===== src/rtl/and2_share_pkg.sv =====
// Shared definitions for the AND2 time-sharing arbiter: state encoding and parameter legality.
package and2_share_pkg;

   localparam logic [1:0] ST_IDLE = 2'd0;
   localparam logic [1:0] ST_EVAL = 2'd1;
   localparam logic [1:0] ST_DONE = 2'd2;

   typedef enum logic [1:0] {
      StIdle = ST_IDLE,
      StEval = ST_EVAL,
      StDone = ST_DONE
   } state_e;

   function automatic bit params_legal(input int unsigned n, input int unsigned settle_cyc);
      return (n >= 2) && (n <= 16) && (settle_cyc >= 1);
   endfunction

endpackage


===== src/rtl/rr_pick.sv =====
// Combinational round-robin picker: first set request searching upward from ptr+1, modulo N.
module rr_pick #(
   parameter int unsigned N  = 4,
   parameter int unsigned PW = 2
) (
   input  logic [N-1:0]  req_i,
   input  logic [PW-1:0] ptr_i,
   output logic [N-1:0]  gnt_o,
   output logic [PW-1:0] idx_o,
   output logic          valid_o
);

   int          cand;
   logic [PW-1:0] cidx;

   always_comb begin
      gnt_o   = '0;
      idx_o   = '0;
      valid_o = 1'b0;
      cand    = 0;
      cidx    = '0;
      for (int i = 1; i <= int'(N); i++) begin
         cand = (int'(ptr_i) + i) % int'(N);
         cidx = PW'(cand);
         if (!valid_o && req_i[cidx]) begin
            valid_o     = 1'b1;
            idx_o       = cidx;
            gnt_o[cidx] = 1'b1;
         end
      end
   end

endmodule


===== src/rtl/and2_share_arbiter.sv =====
// Round-robin arbiter time-sharing one external AND2 gate among N requesters.
module and2_share_arbiter
   import and2_share_pkg::*;
#(
   parameter int unsigned N          = 4,
   parameter int unsigned SETTLE_CYC = 1
) (
   input  logic         CLK,
   input  logic         RESET,
   input  logic [N-1:0] REQ,
   input  logic [N-1:0] A,
   input  logic [N-1:0] B,
   output logic [N-1:0] GNT,
   output logic [N-1:0] ACK,
   output logic         RES,
   output logic         BUSY,
   output logic         AND_I0,
   output logic         AND_I1,
   input  logic         AND_O
);

   localparam int unsigned PW = $clog2(N);
   localparam int unsigned CW = $clog2(SETTLE_CYC + 1);

   if (!params_legal(N, SETTLE_CYC)) begin : g_param_check
      $error("and2_share_arbiter: illegal N or SETTLE_CYC");
   end

   state_e        state_q;
   logic [N-1:0]  gnt_q, ack_q;
   logic          res_q, i0_q, i1_q;
   logic [PW-1:0] ptr_q;
   logic [CW-1:0] cnt_q;

   logic [N-1:0]  pick_gnt;
   logic [PW-1:0] pick_idx;
   logic          pick_valid;

   rr_pick #(
      .N  (N),
      .PW (PW)
   ) u_rr_pick (
      .req_i   (REQ),
      .ptr_i   (ptr_q),
      .gnt_o   (pick_gnt),
      .idx_o   (pick_idx),
      .valid_o (pick_valid)
   );

   always_ff @(posedge CLK or posedge RESET) begin
      if (RESET) begin
         state_q <= StIdle;
         gnt_q   <= '0;
         ack_q   <= '0;
         res_q   <= 1'b0;
         i0_q    <= 1'b0;
         i1_q    <= 1'b0;
         ptr_q   <= PW'(N - 1);
         cnt_q   <= '0;
      end else begin
         unique case (state_q)
            StIdle: begin
               if (pick_valid) begin
                  // Operands are captured here; later changes on A/B/REQ are ignored.
                  gnt_q   <= pick_gnt;
                  i0_q    <= A[pick_idx];
                  i1_q    <= B[pick_idx];
                  ptr_q   <= pick_idx;
                  cnt_q   <= '0;
                  state_q <= StEval;
               end else begin
                  i0_q <= 1'b0;
                  i1_q <= 1'b0;
               end
            end
            StEval: begin
               cnt_q <= cnt_q + 1'b1;
               if (cnt_q == CW'(SETTLE_CYC - 1)) begin
                  res_q   <= AND_O;
                  ack_q   <= gnt_q;
                  state_q <= StDone;
               end
            end
            StDone: begin
               ack_q   <= '0;
               gnt_q   <= '0;
               i0_q    <= 1'b0;
               i1_q    <= 1'b0;
               state_q <= StIdle;
            end
            default: state_q <= StIdle;
         endcase
      end
   end

   assign GNT    = gnt_q;
   assign ACK    = ack_q;
   assign RES    = res_q;
   assign BUSY   = (state_q != StIdle);
   assign AND_I0 = i0_q;
   assign AND_I1 = i1_q;

endmodule


===== config.mk =====
export PLATFORM = ihp-sg13g2
export DESIGN_NAME = and2_share_arbiter
export DESIGN_NICKNAME = d
export VERILOG_FILES = /design/src/rtl/and2_share_pkg.sv /design/src/rtl/rr_pick.sv /design/src/rtl/and2_share_arbiter.sv
export SDC_FILE = /design/constraint.sdc
export NUM_CORES = 1
export LEC_CHECK = 0
export BUFFER_PORTS_ARGS = -buffer_cell sg13g2_buf_4
export CELL_PAD_IN_SITES_DETAIL_PLACEMENT = 0
export CELL_PAD_IN_SITES_GLOBAL_PLACEMENT = 1
export CORE_UTILIZATION = 40
export DETAILED_ROUTE_END_ITERATION = 10
export GPL_ROUTABILITY_DRIVEN = 0
export PLACE_DENSITY = 0.77
export SYNTH_ARGS = -nofsm -noshare
export SYNTH_HDL_FRONTEND = slang
export SYNTH_SLANG_ARGS = --single-unit

===== constraint.sdc =====
create_clock -name CLK -period 1.2 [get_ports CLK]
set_input_delay 0.12 -clock CLK [delete_from_list [all_inputs] [get_ports CLK]]
set_output_delay 0.12 -clock CLK [all_outputs]
set_load 0.02 [all_outputs]

## Yosys cells after proc, flatten, opt, wreduce, memory -nomap -nowiden

Index checks and enable logic that the tools add are counted.

| storage, ports and cells | value |
|---|---|
| bits in registers | 16 |

| operators by class | value |
|---|---|
| $add $sub $neg | 5 |
| order comparisons | 9 |
| equal/unequal tests | 4 |
| muxes and demuxes | 45 |
| bitwise gates (word level) | 4 |
| reduce and logical (&&, ||, !) cells | 21 |

Operators by type and width:

| cell | number |
|---|---|
| 4-bit two-way mux | 6 |
| 1-bit two-way mux | 17 |
| 4-bit one-hot mux with 2 select lines | 2 |
| 2-bit by 3-bit less-than comparator with 1-bit output, second input constant | 5 |
| 1-bit binary-select mux with 2-bit select | 6 |
| 2-bit two-way mux | 6 |
| 4-bit OR | 3 |
| 2-bit AND reduction | 6 |
| 1-bit demux with 2-bit select | 4 |
| 2-bit by 1-bit >= comparator with 1-bit output, second input constant | 4 |
| 2-bit nonzero test | 4 |
| 1-bit logical AND | 7 |
| 1-bit one-hot mux with 2 select lines | 3 |
| 2-bit by 1-bit adder with 2-bit output, second input constant | 2 |
| 2-bit adder, second input constant | 2 |
| 2-bit != test, second input constant | 2 |
| 2-bit one-hot mux with 2 select lines | 1 |
| 1-bit logical NOT | 3 |
| 2-bit by 1-bit equality test with 1-bit output, second input constant | 1 |
| 2-bit equality test, second input constant | 1 |
| 2-bit logical NOT | 1 |
| 1-bit adder, second input constant | 1 |
| 1-bit inverter | 1 |

## Logic depth before layout (Yosys ltp)

| depth | value |
|---|---|
| word-level depth | 17 |
| gate-level depth with buffers | 6 |

## Hierarchy

Synthesis repeated with hierarchy kept, for this count alone.

| second synthesis, totals | value |
|---|---|
| cell total of the unflattened synthesis | 113 |
| area, all modules | 1,837.9 um^2 |

By module, submodules not included:

| module | instances | cells an instance | area each (um^2) |
|---|---|---|---|
| and2_share_arbiter | 1 | 76 | 1,495.0 |
| rr_pick | 1 | 37 | 342.9 |

## Worst setup path after synthesis

Ideal clock, no wire load.

| path | value |
|---|---|
| kind | reg2reg |
| from | register ptr_q[1] |
| to | register i1_q, in the netlist AND_I1 |
| data arrival time | 0.947 ns |
| required time | 1.081 ns |
| path slack | 0.134 ns |
| cell stages (with the launch flop) | 6 |
| buffers on the path | 1 |
| clock period less this slack | 1.066 ns |
| path through | dfrbpq_1 > buf_1 > a22oi_1 > o21ai_1 > mux4_1 > a21o_1 |

| on the way | value |
|---|---|
| word-level cells in the longest chain between the ends | 17 |
| elaborated cells between the ends (all ways) | 30 |
| those cells by class | add/sub: 4; mux: 20; reduce/logical: 6 |

RTL lines:

| what | RTL line | RTL |
|---|---|---|
| from (decl) | and2_share_arbiter.sv:32 | `logic [PW-1:0] ptr_q;` |
| from (signal assigned) | and2_share_arbiter.sv:58 | `ptr_q <= PW'(N - 1);` |
| from (signal assigned) | and2_share_arbiter.sv:68 | `ptr_q <= pick_idx;` |
| 2-bit by 1-bit adder with 2-bit output | rr_pick.sv:23 | `cand = (int'(ptr_i) + i) % int'(N);` |
| 1-bit binary-select mux with 2-bit select | rr_pick.sv:25 | `if (!valid_o && req_i[cidx]) begin` |
| 1-bit two-way mux (not written as such) | rr_pick.sv:25 |  |
| 1-bit two-way mux | rr_pick.sv:25 |  |
| 1-bit logical NOT | rr_pick.sv:25 |  |
| 1-bit logical AND | rr_pick.sv:25 |  |
| 1-bit two-way mux | rr_pick.sv:25 |  |
| 1-bit logical NOT | rr_pick.sv:25 |  |
| 1-bit logical AND | rr_pick.sv:25 |  |
| 1-bit two-way mux | rr_pick.sv:25 |  |
| 1-bit logical NOT | rr_pick.sv:25 |  |
| 1-bit logical AND | rr_pick.sv:25 |  |
| 2-bit two-way mux | rr_pick.sv:25 |  |
| 1-bit binary-select mux with 2-bit select | and2_share_arbiter.sv:67 | `i1_q <= B[pick_idx];` |
| 1-bit two-way mux (not written as such) | and2_share_arbiter.sv:67 |  |
| 1-bit two-way mux * | and2_share_arbiter.sv:63 | `if (pick_valid) begin` |
| 1-bit one-hot mux with 2 select lines * | and2_share_arbiter.sv:61 | `unique case (state_q)` |
| to (signal assigned) | and2_share_arbiter.sv:67 |  |
| to (decl) | and2_share_arbiter.sv:31 | `logic res_q, i0_q, i1_q;` |

Mark *: on every way between the ends. The rest lies on a longest branch, timed or not. The select of a mux whose other input is x is not followed.
A chain may end at the register's enable or synchronous reset.

## Worst setup path after layout

| path | value |
|---|---|
| from | register ptr_q[0] |
| to | register i1_q, in the netlist AND_I1 |

Same word-level chain as after synthesis.

==> qor.txt <==
CELLS AND AREA
------------------------------------------------------------------------------------------------------
Non-Filler Instances                                                                               154
Synthesis-to-layout area growth                                                                  24.5%
Fill count                                                                                         247
Net count of the finished layout                                                                   171
Ratio of cells with drive above 1 in the final layout                                            25.3%
Diodes inserted                                                                                      0
Combined area of the multi-input logic cells                                                   907 µm²
Storage cell area                                                                              786 µm²

CRITICAL PATH
------------------------------------------------------------------------------------------------------
R2R setup slack                                                                                 120 ps
CP required                                                                                    1270 ps
Setup Crit Path Kind                                                                      register to register
Startpoint type of the worst setup path                                                       register
Number of cells traversed by the worst register-to-register path                                     5
Worst Setup End Kind                                                                          register
Largest driver fanout on the critical path                                                           8
Worst reg2reg startpoint                                                                      ptr_q[0]
Arrival time of data at the critical path endpoint                                             1150 ps
FF-to-FF End                                                                                    AND_I1

DETAILED ROUTING
------------------------------------------------------------------------------------------------------
Count of TritonRoute iterations in the first routing pass                                            4
Number of DRC markers after the initial detailed-route iteration                                    67
Total vias in the final route                                                                      947
DRC                                                                                                  0
Total Routed Length                                                                            3660 µm
Via/cell ratio                                                                                    6.15
Number of antenna-violating nets in the routed design                                                0
Wire length per cell after detailed routing                                                    23.8 µm

PLACEMENT
------------------------------------------------------------------------------------------------------
Count of input and output buffers                                                                   26
Detailed Place HPWL                                                                            2980 µm
Cell count after placement                                                                         149

CLOCK TREE
------------------------------------------------------------------------------------------------------
Setup fix buffers added after clock tree synthesis                                                   0
Max clock buf depth                                                                                  2
Worst skew pair latency                                                                         180 ps
TritonCTS buffer count                                                                               5
Number of clock sinks seen by CTS                                                                   16
H-tree levels                                                                                        2
Clock tree from TritonCTS                                                                         done
Buffer type at the clock tree root                                                        sg13g2_buf_2
Clock transition at the register clock pins on the worst setup and hold paths after CTS          50 ps

GLOBAL ROUTING
------------------------------------------------------------------------------------------------------
Overflow left after global routing                                                                   0
Largest net degree at the start of global routing                                                    9
Global-route wire length before repair                                                         6180 µm
Vias in the first global route                                                                     955
Overall fraction of global-route tracks in use                                                   5.42%
Number of antenna violations at the first check in global routing                                    0

SYNTHESIS
------------------------------------------------------------------------------------------------------
Mean post-synth cell area                                                                     15.2 µm²
Most frequent cell after synthesis                                                        sg13g2_dfrbpq_1
Top cell type by total area after synthesis                                               sg13g2_dfrbpq_1
Synthesized netlist cell count                                                                     118
Net count of the mapped netlist                                                                    133
Summed instance area of the synthesized netlist                                               1790 µm²
Yosys top cell area share                                                                        43.7%
Sequential-to-total area share from yosys stat                                                   43.7%
Number of storage elements in the synthesis netlist                                                 16
Most numerous cell types in the synthesized netlist                                       sg13g2_dfrbpq_1, sg13g2_o21ai_1, sg13g2_nand2_1
Primary FF master, synth                                                                  sg13g2_dfrbpq_1
Cells taking the most area after synthesis                                                sg13g2_dfrbpq_1, sg13g2_o21ai_1, sg13g2_nand2_1, sg13g2_a21o_1, sg13g2_nor2_1
Synth warn                                                                                           1
Synth unique cells                                                                                  28

TIMING
------------------------------------------------------------------------------------------------------
Setup TNS                                                                                         0 ps
Rel. slew slack                                                                                  91.2%
Tmin final                                                                                     1080 ps
Share of the clock period used by the worst path after layout                                    90.2%
Pins over their fanout limit                                                                         0
Post-Route Hold Slack                                                                           121 ps
Hold Violations, Final                                                                               0
Worst Tran Pin Value                                                                            221 ps
Max Freq                                                                                       924 MHz
RSZ-0062 raised after global routing                                                             false
Final setup vio count                                                                                0
Setup Skew                                                                                     6.66 ps
Count of final max-slew check failures                                                               0

MIN PATH
------------------------------------------------------------------------------------------------------
Worst hold path startpoint                                                                       AND_O
Hold Path Class                                                                           input port to register
Hold-critical path depth                                                                             2
Endpoint of the worst hold-timing path                                                             RES

FLOW RUN
------------------------------------------------------------------------------------------------------
# Max-Cap Violations                                                                                 0

FLOORPLAN
------------------------------------------------------------------------------------------------------
Die X                                                                                           102 µm
Area of the die                                                                              10400 µm²
Core Area                                                                                     4290 µm²
Number of I/O pins                                                                                  27
Die height                                                                                      102 µm
Total number of tap cells                                                                            0
Cell Rows                                                                                           17
Starting density of the core                                                                     41.9%

POWER
------------------------------------------------------------------------------------------------------
Power density of the placed cells                                                          1050 nW/µm²
Worst IR drop on VDD                                                                           20.1 mV
Static power due to leakage                                                                     142 nW

STATUS
------------------------------------------------------------------------------------------------------
Result of the run                                                                         finished clean

[cell families after synthesis]
| kind of cell | synth area share, % |
|---|---|
| and+or+nand+nor | 24.2 |
| muxes | 4.15 |
| buffers and inverters | 5.76 |
| AOI/OAI and AO/OA | 22.2 |
| DFF | 43.7 |
[registers in the layout, summed over array words and instances, names as in the netlist]
signal	cells
cnt_q	1
ACK	4
AND_I1	1
RES	1
ptr_q	2
AND_I0	1
state_q	2
GNT	4
[area by class of cell]
cell class,count,share of cell area [%]
Clock buffer,5,2.03
Inverter,6,1.46
Sequential cell,16,35.2
Timing Repair Buffer,37,20.7
Multi-Input combinational cell,90,40.6
[through the flow]
stage / total power [mW] / setup slack [ps] / cell area, µm² / util (%)
after floorplan: 1.77 / 134 / 1790 / -
after CTS: 2.35 / 62.1 / 2230 / 52.0
final: 2.35 / 118 / 2230 / 52.1
after global placement: 2.14 / 54.2 / 2180 / 51.0
after detailed placement: 2.16 / 48.9 / 2180 / 51.0
after global routing: 2.52 / 17.1 / 2230 / 52.1
[timing repair]
item | 4_1_cts | 5_1_grt
gates resized for setup | 0 | 2
setup endpoints to repair | 0 | 2
hold buffers | 0 | 0
endpoints found under the hold margin | 0 | 0
[power breakdown]
part           internal, mW  total, mW  switching (mW)
sequential             1.04       1.17           0.131
clock                0.0823      0.196           0.114
combinational         0.461      0.980           0.519
total                  1.58       2.35           0.764
[how the worst max path moves through the flow]
stage | cells past startpoint | startpoint | to
2_1_floorplan | 5 | ptr_q[1] | AND_I1
4_1_cts | 6 | ptr_q[1] | AND_I0
5_1_grt | 5 | ptr_q[1] | AND_I1
3_5_place_dp | 6 | ptr_q[1] | AND_I0
6_report | 5 | ptr_q[0] | AND_I1
3_3_place_gp | 6 | ptr_q[1] | AND_I0
[layout by cell type, fill, tap and decap left out]
cell	count
sg13g2_a21o_1	7
sg13g2_a21oi_1	6
sg13g2_a21oi_2	1
sg13g2_a221oi_1	2
sg13g2_a22oi_1	7
sg13g2_and2_1	4
sg13g2_and3_1	1
sg13g2_buf_1	8
sg13g2_buf_2	8
sg13g2_buf_4	26
sg13g2_dfrbpq_1	15
sg13g2_dfrbpq_2	1
sg13g2_inv_1	6
sg13g2_mux2_1	2
sg13g2_mux4_1	1
sg13g2_nand2_1	13
sg13g2_nand2b_1	2
sg13g2_nand3_1	2
sg13g2_nand3b_1	1
sg13g2_nand4_1	3
sg13g2_nor2_1	12
sg13g2_nor2b_1	4
sg13g2_nor2b_2	1
sg13g2_nor4_2	1
sg13g2_o21ai_1	15
sg13g2_or2_1	3
sg13g2_or2_2	1
sg13g2_or3_1	1
[layer usage]
layer,wire length (µm),global-route usage (%),vias up
Metal5,0,0,-
Metal4,34,0,0
Metal3,1590,7.85,17
Metal2,2040,14.8,431
Metal1,-,-,499
[worst max-delay path, cell delays in order, from the launching register on]
cell	delay (ps)
sg13g2_dfrbpq_1	260
sg13g2_buf_1	150
sg13g2_a22oi_1	70
sg13g2_o21ai_1	100
sg13g2_mux4_1	280
sg13g2_a21o_1	110
(Power assumes the default switching activity.)
